$ cat src/rtl/apb_pkg.sv
// ---------------------------------------------------------------------------
// apb_pkg
// Shared definitions for the APB register-file slave:
//   - apb_state_e : protocol FSM states (IDLE / SETUP / ACCESS)
//   - REG_CNT     : index of the counter/status register
//   - REG_ID      : index of the read-only ID register
//   - WIN_BITS    : log2 of the 64-byte address window
//   - apb_cap_t   : setup-phase capture of address, direction and data
//   - sat_inc16   : saturating 16-bit increment used by both counters
// ---------------------------------------------------------------------------
package apb_pkg;

  typedef enum logic [1:0] {
    IDLE   = 2'd0,
    SETUP  = 2'd1,
    ACCESS = 2'd2
  } apb_state_e;

  localparam logic [3:0]  REG_CNT     = 4'd14;
  localparam logic [3:0]  REG_ID      = 4'd15;
  localparam int unsigned NUM_RW_REGS = 14;
  localparam int unsigned WIN_BITS    = 6;

  typedef struct packed {
    logic [31:0] addr;
    logic        write;
    logic [31:0] wdata;
  } apb_cap_t;

  function automatic logic [15:0] sat_inc16(input logic [15:0] value);
    return (value == 16'hFFFF) ? value : value + 16'd1;
  endfunction

endpackage

$ cat src/rtl/apb_slave_regfile_if.sv
// ---------------------------------------------------------------------------
// apb_slave_regfile_if
// APB bus between the AHB-to-APB bridge (master) and one register-file slave.
//   Pwrite  : 1 = write, 0 = read
//   Psel    : one-hot slave select, one bit per slave slot
//   Penable : access-phase strobe
//   Paddr   : byte address
//   Pwdata  : write data
//   Pr_data : read data returned to the bridge
//   Perr    : one-cycle protocol/decode error pulse
// ---------------------------------------------------------------------------
interface apb_slave_regfile_if;

  logic        Pwrite;
  logic [2:0]  Psel;
  logic        Penable;
  logic [31:0] Paddr;
  logic [31:0] Pwdata;
  logic [31:0] Pr_data;
  logic        Perr;

  modport master (
    output Pwrite, Psel, Penable, Paddr, Pwdata,
    input  Pr_data, Perr
  );

  modport slave (
    input  Pwrite, Psel, Penable, Paddr, Pwdata,
    output Pr_data, Perr
  );

endinterface

$ cat src/rtl/apb_protocol_fsm.sv
// ---------------------------------------------------------------------------
// apb_protocol_fsm
// Tracks the APB setup/access sequence seen by one slave and flags protocol
// violations. The state is registered, so it trails the bus by one cycle:
// state SETUP means the previous cycle was a setup phase and the bus should
// now be in its access phase.
//   Hclk, Hreset : clock, synchronous active-high reset
//   sel          : this slave's Psel bit
//   Penable      : APB access strobe
//   stable       : address/direction/data still equal to the setup capture
//   state        : current protocol state
//   setup_done   : a setup phase is being sampled this edge (take a capture)
//   access_ok    : a clean access phase ends this edge (commit / load read)
//   err          : a protocol error is being sampled this edge
// ---------------------------------------------------------------------------
module apb_protocol_fsm
  import apb_pkg::*;
(
  input  logic       Hclk,
  input  logic       Hreset,
  input  logic       sel,
  input  logic       Penable,
  input  logic       stable,
  output apb_state_e state,
  output logic       setup_done,
  output logic       access_ok,
  output logic       err
);

  apb_state_e next_state;

  // The strobes are decided from the current state and the bus inputs so the
  // top can act on the same edge that ends each bus phase.
  always_comb begin
    // NOTE: every output gets a default first so no path leaves one unassigned and no latch is inferred.
    next_state = state;
    setup_done = 1'b0;
    access_ok  = 1'b0;
    err        = 1'b0;
    unique case (state)
      IDLE: begin
        if (sel && !Penable) begin
          next_state = SETUP;
          setup_done = 1'b1;
        end else if (sel && Penable) begin
          err = 1'b1;              // access phase without a setup phase
        end
      end
      SETUP: begin
        if (!sel) begin
          err        = 1'b1;       // transfer abandoned after setup
          next_state = IDLE;
        end else if (!Penable) begin
          setup_done = 1'b1;       // setup repeated: re-take the capture
        end else begin
          next_state = ACCESS;
          access_ok  = stable;
          err        = !stable;
        end
      end
      ACCESS: begin
        if (!sel) begin
          next_state = IDLE;
        end else if (!Penable) begin
          next_state = SETUP;      // back-to-back transfer
          setup_done = 1'b1;
        end else begin
          err        = 1'b1;       // no wait states, so Penable may not persist
          next_state = IDLE;
        end
      end
      default: next_state = IDLE;
    endcase
  end

  always_ff @(posedge Hclk) begin
    // NOTE: sequential state uses <= so every flop samples pre-edge values regardless of block ordering.
    if (Hreset) state <= IDLE;
    else        state <= next_state;
  end

endmodule

$ cat src/rtl/apb_slave_regfile.sv
// ---------------------------------------------------------------------------
// apb_slave_regfile
// APB register-file slave: 14 read/write words, a counter/status word at
// index 14 ({err_cnt, wr_cnt}, cleared by any write) and a read-only ID word
// at index 15, in a 64-byte window at BASE_ADDR.
//   SLOT      : which Psel bit selects this slave (0..2)
//   BASE_ADDR : window base address (64-byte aligned)
//   ID_VALUE  : constant returned by register 15
//   Hclk      : clock
//   Hreset    : synchronous active-high reset
//   bus       : APB slave port (Psel/Penable/Pwrite/Paddr/Pwdata in,
//               Pr_data/Perr out)
// ---------------------------------------------------------------------------
module apb_slave_regfile
  import apb_pkg::*;
#(
  parameter int unsigned SLOT      = 0,
  parameter logic [31:0] BASE_ADDR = 32'h8000_0000,
  parameter logic [31:0] ID_VALUE  = 32'hA5B0_0001
) (
  input logic                Hclk,
  input logic                Hreset,
  apb_slave_regfile_if.slave bus
);

  localparam logic [1:0] SLOT_IDX = 2'(SLOT);

  apb_state_e  state;
  logic        sel;
  logic        stable;
  logic        setup_done;
  logic        access_ok;
  logic        fsm_err;
  apb_cap_t    cap_q;
  logic [31:0] regs [NUM_RW_REGS];
  logic [15:0] wr_cnt;
  logic [15:0] err_cnt;
  logic [31:0] pr_data_q;
  logic        perr_q;
  logic [3:0]  idx;
  logic        in_window;
  logic        wr_hit;
  logic        cnt_clr;
  logic        rd_load;
  logic        err_event;
  logic [31:0] rd_data;
  logic        unused_psel;

  // Only our own select bit matters; the others belong to sibling slaves.
  assign sel         = bus.Psel[SLOT_IDX];
  assign unused_psel = ^bus.Psel;

  // Any change between the sampled setup phase and the access phase is a
  // protocol violation.
  assign stable = (bus.Paddr  == cap_q.addr)  &&
                  (bus.Pwrite == cap_q.write) &&
                  (bus.Pwdata == cap_q.wdata);

  apb_protocol_fsm u_fsm (
    .Hclk       (Hclk),
    .Hreset     (Hreset),
    .sel        (sel),
    .Penable    (bus.Penable),
    .stable     (stable),
    .state      (state),
    .setup_done (setup_done),
    .access_ok  (access_ok),
    .err        (fsm_err)
  );

  // Decode from the capture; on a clean access it equals the live address.
  assign idx       = cap_q.addr[WIN_BITS-1:2];
  assign in_window = (cap_q.addr[31:WIN_BITS] == BASE_ADDR[31:WIN_BITS]) &&
                     (cap_q.addr[1:0] == 2'b00);

  assign wr_hit    = access_ok && in_window && cap_q.write && (idx < REG_CNT);
  assign cnt_clr   = access_ok && in_window && cap_q.write && (idx == REG_CNT);
  assign rd_load   = access_ok && !cap_q.write;
  // A decode error on an otherwise clean access is one error event; an
  // unstable access is already flagged by the FSM, so the two never double up.
  assign err_event = fsm_err || (access_ok && !in_window);

  always_comb begin
    rd_data = '0;
    if (in_window) begin
      if (idx == REG_ID)       rd_data = ID_VALUE;
      else if (idx == REG_CNT) rd_data = {err_cnt, wr_cnt};
      else                     rd_data = regs[idx];
    end
  end

  always_ff @(posedge Hclk) begin
    if (Hreset) begin
      cap_q     <= '0;
      wr_cnt    <= '0;
      err_cnt   <= '0;
      pr_data_q <= '0;
      perr_q    <= 1'b0;
      // NOTE: the register array is built from flops rather than a RAM macro, so reset can clear it.
      for (int i = 0; i < int'(NUM_RW_REGS); i++) regs[i] <= '0;
    end else begin
      if (setup_done) cap_q <= '{addr: bus.Paddr, write: bus.Pwrite, wdata: bus.Pwdata};

      if (wr_hit) regs[idx] <= cap_q.wdata;

      // A clear through register 14 takes priority over any increment.
      if (cnt_clr) begin
        wr_cnt  <= '0;
        err_cnt <= '0;
      end else begin
        if (wr_hit)    wr_cnt  <= sat_inc16(wr_cnt);
        if (err_event) err_cnt <= sat_inc16(err_cnt);
      end

      // Read data holds between read loads; writes leave it untouched.
      if (rd_load) pr_data_q <= rd_data;

      perr_q <= err_event;
    end
  end

  assign bus.Pr_data = pr_data_q;
  assign bus.Perr    = perr_q;

endmodule

$ cat src/flat_wrapper.sv
// flat-port wrapper written by rule: the top's interface ports become plain ports
module apb_slave_regfile_flat import apb_pkg::*;
#(
  parameter int unsigned SLOT      = 0,
  parameter logic [31:0] BASE_ADDR = 32'h8000_0000,
  parameter logic [31:0] ID_VALUE  = 32'hA5B0_0001
)
  (Hclk, Hreset, bus_Pwrite, bus_Psel, bus_Penable, bus_Paddr, bus_Pwdata, bus_Pr_data, bus_Perr);
  apb_slave_regfile_if bus_i ();
  input logic Hclk;
  input logic Hreset;
  input wire logic [$bits(bus_i.Pwrite)-1:0] bus_Pwrite;
  input wire logic [$bits(bus_i.Psel)-1:0] bus_Psel;
  input wire logic [$bits(bus_i.Penable)-1:0] bus_Penable;
  input wire logic [$bits(bus_i.Paddr)-1:0] bus_Paddr;
  input wire logic [$bits(bus_i.Pwdata)-1:0] bus_Pwdata;
  output wire logic [$bits(bus_i.Pr_data)-1:0] bus_Pr_data;
  output wire logic [$bits(bus_i.Perr)-1:0] bus_Perr;
  assign bus_i.Pwrite = bus_Pwrite;
  assign bus_i.Psel = bus_Psel;
  assign bus_i.Penable = bus_Penable;
  assign bus_i.Paddr = bus_Paddr;
  assign bus_i.Pwdata = bus_Pwdata;
  assign bus_Pr_data = bus_i.Pr_data;
  assign bus_Perr = bus_i.Perr;
  apb_slave_regfile #(.SLOT(SLOT), .BASE_ADDR(BASE_ADDR), .ID_VALUE(ID_VALUE)) u_core (.Hclk(Hclk), .Hreset(Hreset), .bus(bus_i));
endmodule
$ cat config.mk
export PLATFORM = asap7
export DESIGN_NAME = apb_slave_regfile_flat
export DESIGN_NICKNAME = d
export VERILOG_FILES = /design/src/rtl/apb_pkg.sv /design/src/rtl/apb_slave_regfile_if.sv /design/src/rtl/apb_protocol_fsm.sv /design/src/rtl/apb_slave_regfile.sv /design/src/flat_wrapper.sv
export SDC_FILE = /design/constraint.sdc
export NUM_CORES = 1
export LEC_CHECK = 0
export ABC_AREA = 1
export ABC_CLOCK_PERIOD_IN_PS = 850
export BUFFER_PORTS_ARGS = -buffer_cell BUFx2_ASAP7_75t_R
export CAP_MARGIN = 15
export CORE_MARGIN = 1.2
export CORE_UTILIZATION = 30
export CORNER = TC
export CTS_CLUSTER_DIAMETER = 20
export DETAILED_ROUTE_END_ITERATION = 8
export PLACE_DENSITY = 0.51
export REMOVE_ABC_BUFFERS = 1
export SLEW_MARGIN = 20
export SYNTH_ARGS = -nofsm -noshare
export SYNTH_HDL_FRONTEND = slang
export SYNTH_SLANG_ARGS = --single-unit
$ cat constraint.sdc
# times in ps, capacitances in fF
create_clock -name Hclk -period 850 [get_ports Hclk]
set_input_delay 85 -clock Hclk [delete_from_list [all_inputs] [get_ports Hclk]]
set_output_delay 85 -clock Hclk [all_outputs]
set_load 1 [all_outputs]
# After elaboration in Yosys (flattened, before gate mapping)
# Memory sizes are Yosys's and may differ from the RTL's. A register that Yosys moved wholly into a read port is not among the register bits.
# Index checks and enable logic that the tools add are counted.
# word_totals
mem_bits_rw	448
in_bits	71
elab_cells	83
reg_bits	132
out_inout_bits	33
memories	1
# mem_list
memory	words	word_bits	read_ports	rd_ports_with_merged_regs	wr	line	text
u_core.regs	14	32	1	1	14	apb_slave_regfile.sv:35	logic [31:0] regs [NUM_RW_REGS];
# classes
n_eq_ne	12
magnitude_cmp	1
n_reduce_logical	24
addsub	2
bitwise_logic	2
n_mux	33
# ops
op	count
$mux 32	4
$eq 32x32->1	2
$add 16x1->16 const B	2
$eq 16x16->1 const B	2
$reduce_or 32->1	1
$eq 26x26->1 const B	1
$mux 1	20
$mux 4	3
$logic_and 1x1->1	11
$eq 4x4->1 const B	2
$mux 2	3
$pmux 2 s3	1
$reduce_and 2->1	3
$logic_not 1->1	4
$logic_not 2->1	2
$lt 4x4->1 const B	1
$reduce_or 2->1	2
$ne 3x3->1 const B	1
$pmux 1 s3	1
$eq 2x1->1 const B	1
$eq 2x2->1 const B	1
$ne 2x2->1 const B	1
$not 1->1	2
$pmux 1 s2	1
2 further kinds	2

# Depth between registers and ports, before layout
# logic_depth
ltp_word	14
mapped_depth	15
depth_no_buf	13

# By module
# Synthesis repeated with hierarchy kept, for this count alone.
# unflattened
hier_cells	3766
area_unflattened_um2	459.839
# by_module_without_submodules
mod	instances	cells_per_inst	area_per_inst_um2
apb_slave_regfile	1	3748	457.681
apb_protocol_fsm	1	18	2.158

# Least setup slack after synthesis
# Ideal clock, no wire load.
# synth_path
path_type	input port to flip-flop
from	in bus_Pwdata[30]
to	mem u_core.regs[6][10]
setup_slack_ps	434.6
t_required_ps	829.6
setup_time_ps	20.4
stages	14
n_path_buf	2
arrival_ps	395.0
path_cell_list	XOR2x2 -> NAND2x2 -> NOR2x1 -> NAND2x1 -> NOR2x1 -> NAND3x1 -> NOR2x2 -> NAND3x2 -> NOR2x2 -> BUFx12f -> AOI21x1 -> BUFx6f -> NAND2x1 -> NAND2x2
# synth_rtl
element	line	text
start, declared	flat_wrapper.sv:16	input wire logic [$bits(bus_i.Pwdata)-1:0] bus_Pwdata;
end, declared	apb_slave_regfile.sv:35	

==> results <==
- The first global-routing pass estimated 19700 um of wire.
- Setup repair after global routing left no endpoint under its margin.
- Data on the critical path arrives at its endpoint at 717 ps.
- The worst path uses 73.5% of the clock period.
- Ranked by total cell area, the synthesized netlist is headed by DFFHQNx1_ASAP7_75t_R 32%, NAND2x1_ASAP7_75t_R 19%, NAND3x1_ASAP7_75t_R 15%.
- From left edge to right edge, the die measures 44.3 um.
- The global placer's final weighted congestion is 0.557.
- The CTS clock-pin slew for the worst setup and hold paths is 18 ps.
- The post-cts repair resize count is 0.
- The final clock skew is 12.3 ps.
- The cell row count is 154.
- The clock latency reported for the late side of the worst-skew pair is 102 ps.
- Counting stages on the worst path, the most repeated cell is NAND2x1_ASAP7_75t_R.
- The CTS tree is built.
- The most common cell in the synthesized netlist is NAND2x1_ASAP7_75t_R.
- Once the clock tree was built, the setup fixing pass inserted 0 buffers.
- The slack of the critical path is 226 ps.
- After synthesis, the largest area contributor takes up 32.4% of total cell area.
- The DRC violation total after the first TritonRoute iteration is 548.
- The family with the most delay on the worst path is simple AND/OR/NAND/NOR gates.
- For this run, design rule violations remaining after detail routing come to 0.
- The power density normalized to cell area is 3280 nW/um^2.
- The die height is 44.3 um.
- The cell taking the most area after synthesis is DFFHQNx1_ASAP7_75t_R.
- The max-slew headroom at the worst pin is 0.225%.
- The critical-path cell with the highest stage delay is DFFHQNx1_ASAP7_75t_R.
- The reported leakage power is 470 nW.
- IR analysis of the VDD net gives a maximum drop of 1460 uV.
- The average wire per standard cell is 3.04 um.
- The maximum net fanout on the critical path is 34.
- The number of antenna diodes is 0.
- Buffers inserted during clock tree synthesis total 36.
- Summing the sequential cell areas from Yosys gives 32.4% of the chip area.
- The clock net in this run drives a total of 584 sinks.
- Counting instances in the post-synthesis netlist gives the leading cell types as 1152 x NAND2x1_ASAP7_75t_R, 584 x DFFHQNx1_ASAP7_75t_R, 579 x INVx1_ASAP7_75t_R.
- Global routing finished with a remaining overflow of 0.
- By startpoint and endpoint, the worst setup path is classified as flop to flop.
- The worst setup path is launched from a flop.
- For this configuration, the core starts out at a cell density of 30.3%.
- The worst hold path belongs to the class primary input to flop.
- After floorplanning, the core was sized to cover 1740 um^2.
- The via count of the first global-routing pass is 30072.
- The post-synthesis register bit count is 584.
- After detailed routing, the number of vias per cell comes to 7.53.
- The number of instances in the synthesized netlist is 4261.
- The routed layout has 34439 vias.
- The half-perimeter wire length after placement is 8690 um.
- For the pin with the worst max-slew slack, the measured transition is 319 ps.
- The fraction of registers with async set or reset after synthesis is 0%.
- The total of max-cap violations is 0.
- The tree is rooted in a BUFx8_ASAP7_75t_R.
- The wire length after detailed routing is 13900 um.
- Summing every instance area after synthesis gives 526 um^2.
- The flow ran to the end, and the final reports show no timing, DRC or antenna violations.
- Setup violations remaining at the end of the flow were counted as 0.
- The total global-route track usage is 8.30%.
- The die covers 1960 um^2.
- A synthesized cell averages 0.123 um^2.
- No sink is reached through more buffers than the 3 on the longest clock path.
- For this run, the post-layout net count is 4231.
- In this run the number of H-tree levels came out at 2.
- The quantity of I/O buffers inserted on ports is 101.
- The top flip-flop cell by instance count after synthesis is DFFHQNx1_ASAP7_75t_R.
- STA classifies the critical path endpoint as a flop.
- The core utilization of the finished layout is 31.5%.
- The design draws 1.79 mW.
- After clock tree synthesis, the flow added hold-fix buffers numbering 0.
- The critical path contains buffers and inverters numbering 3 combined.
- Entering global routing, the biggest net connects 92 pins.
- Traced cell by cell, the critical path runs through XOR2x2 > NAND2x1 > NOR2x1 > NAND3x1 > NOR2x1 > NAND2x1 > NOR2x2 > NAND3x2 > NOR3x2 > BUFx6f > BUFx24 > BUFx24 > NAND3x1 > NAND2x1.
- In this design, the stage delay of the slowest critical-path cell is 103 ps.
- After layout, the minimum clock period comes to 624 ps.
- The number of distinct library cells after synthesis is 37.
- The final count of pins violating max slew was 0.
- The number of search-and-repair iterations in the first detailed-routing pass is 4.
- Once detail routing completed, the nets flagged for antenna violations numbered 0.
- The post-route netlist has 16.8% of its cells at a drive strength greater than 1.
- The critical path data required time is 942 ps.
- The layout-stage area growth over the synthesis result is 3.96%.
- The fmax is 1600 MHz.
- Prior to clock tree synthesis, the placed netlist has a worst setup slack of 255 ps.
- The final hold violation count is 0.
- The count of yosys warnings during synthesis is 3.
- The total I/O pin count is 104.
metrics by stage:
stage / hold WS (ps) / cells / cell area, um^2 / setup TNS [ps]
finish: 16.9 / 4574 / 547 / 0
global route: 8.17 / 4574 / 547 / 0
CTS: 6.26 / 4570 / 545 / 0
detailed placement: 61.3 / 4504 / 528 / 0
global placement: 61.4 / 4490 / 526 / 0
floorplan: 57.0 / 3941 / 501 / -342069
metal layers:
metal | track usage, % | routed length [um]
M7 | 0 | 0
M5 | 1.13 | 261
M4 | 1.38 | 870
M6 | 0 | 0
M2 | 21.0 | 6140
M3 | 16.7 | 6650
cell families after synthesis:
family          count (synthesis)  share of synthesized area, %
simple gates                 1966                          40.7
buf+inv                       899                          9.66
compound gates                698                          13.8
xor+xnor                      114                          3.48
flops                         584                          32.4
layout by cell type, fill, tap and decap left out, types with 5 or more instances in the layout:
master                count
BUFx16f_ASAP7_75t_R      33
OA22x2_ASAP7_75t_R       30
AOI21x1_ASAP7_75t_R      88
AO221x1_ASAP7_75t_R      28
AND4x1_ASAP7_75t_R       24
AND2x2_ASAP7_75t_R       25
XNOR2x2_ASAP7_75t_R      34
BUFx6f_ASAP7_75t_R       41
INVx1_ASAP7_75t_R       572
OA21x2_ASAP7_75t_R      124
BUFx3_ASAP7_75t_R        34
BUFx2_ASAP7_75t_R       106
BUFx4f_ASAP7_75t_R        6
DFFHQNx1_ASAP7_75t_R    582
BUFx24_ASAP7_75t_R        9
OR3x1_ASAP7_75t_R        35
NAND2x1_ASAP7_75t_R    1152
OAI21x1_ASAP7_75t_R      51
OA211x2_ASAP7_75t_R      65
AND3x1_ASAP7_75t_R       50
NAND3x1_ASAP7_75t_R     480
INVx2_ASAP7_75t_R         6
NOR2x1_ASAP7_75t_R       91
NOR3x1_ASAP7_75t_R       16
AO21x1_ASAP7_75t_R      306
XOR2x2_ASAP7_75t_R       80
BUFx8_ASAP7_75t_R         5
NAND2x2_ASAP7_75t_R      85
sequential cells by signal, summed over array words and instances (netlist names), named ones only:
signal and cells:
u_core.bus.Perr 1, u_core.bus.Pr_data 32, u_core.cap_q 65, u_core.err_cnt 16
u_core.regs 448, u_core.u_fsm.state 2, u_core.wr_cnt 16
area by class of cell:
class / instances / area (um^2)
clock buffers: 58 / 15.9
well taps: 386 / 11.3
clock inverters: 8 / 1.05
repair buffers: 181 / 18.0
fillers: 7966 / 1190
inverters: 579 / 25.5
multi-input cells: 2778 / 305
flip-flops and latches: 584 / 170
power by group:
group,internal [mW],switching [mW],total (mW)
registers,0.822,0.0139,0.836
logic,0.0797,0.156,0.236
clock network,0.399,0.320,0.720
total,1.30,0.490,1.79
final timing paths:
check | slack (ps) | cells past startpoint | to | start
min | 17 | 2 | u_core.cap_q[2] | bus_Pwdata[2]
max reg2reg | 226 | 14 | u_core.regs[10][31] | u_core.cap_q[38]
min reg2reg | 61 | 1 | u_core.err_cnt[15] | u_core.err_cnt[15]
max | 226 | 14 | u_core.regs[10][31] | u_core.cap_q[38]
worst register-to-register path, stage delays in order (launching register included):
cell and delay, ps:
DFFHQNx1_ASAP7_75t_R 103, XOR2x2_ASAP7_75t_R 43, NAND2x1_ASAP7_75t_R 16, NOR2x1_ASAP7_75t_R 15, NAND3x1_ASAP7_75t_R 18, NOR2x1_ASAP7_75t_R 17, NAND2x1_ASAP7_75t_R 21, NOR2x2_ASAP7_75t_R 21
NAND3x2_ASAP7_75t_R 27, NOR3x2_ASAP7_75t_R 74, BUFx6f_ASAP7_75t_R 70, BUFx24_ASAP7_75t_R 35, BUFx24_ASAP7_75t_R 91, NAND3x1_ASAP7_75t_R 53, NAND2x1_ASAP7_75t_R 13
(Power assumes the default switching activity.)
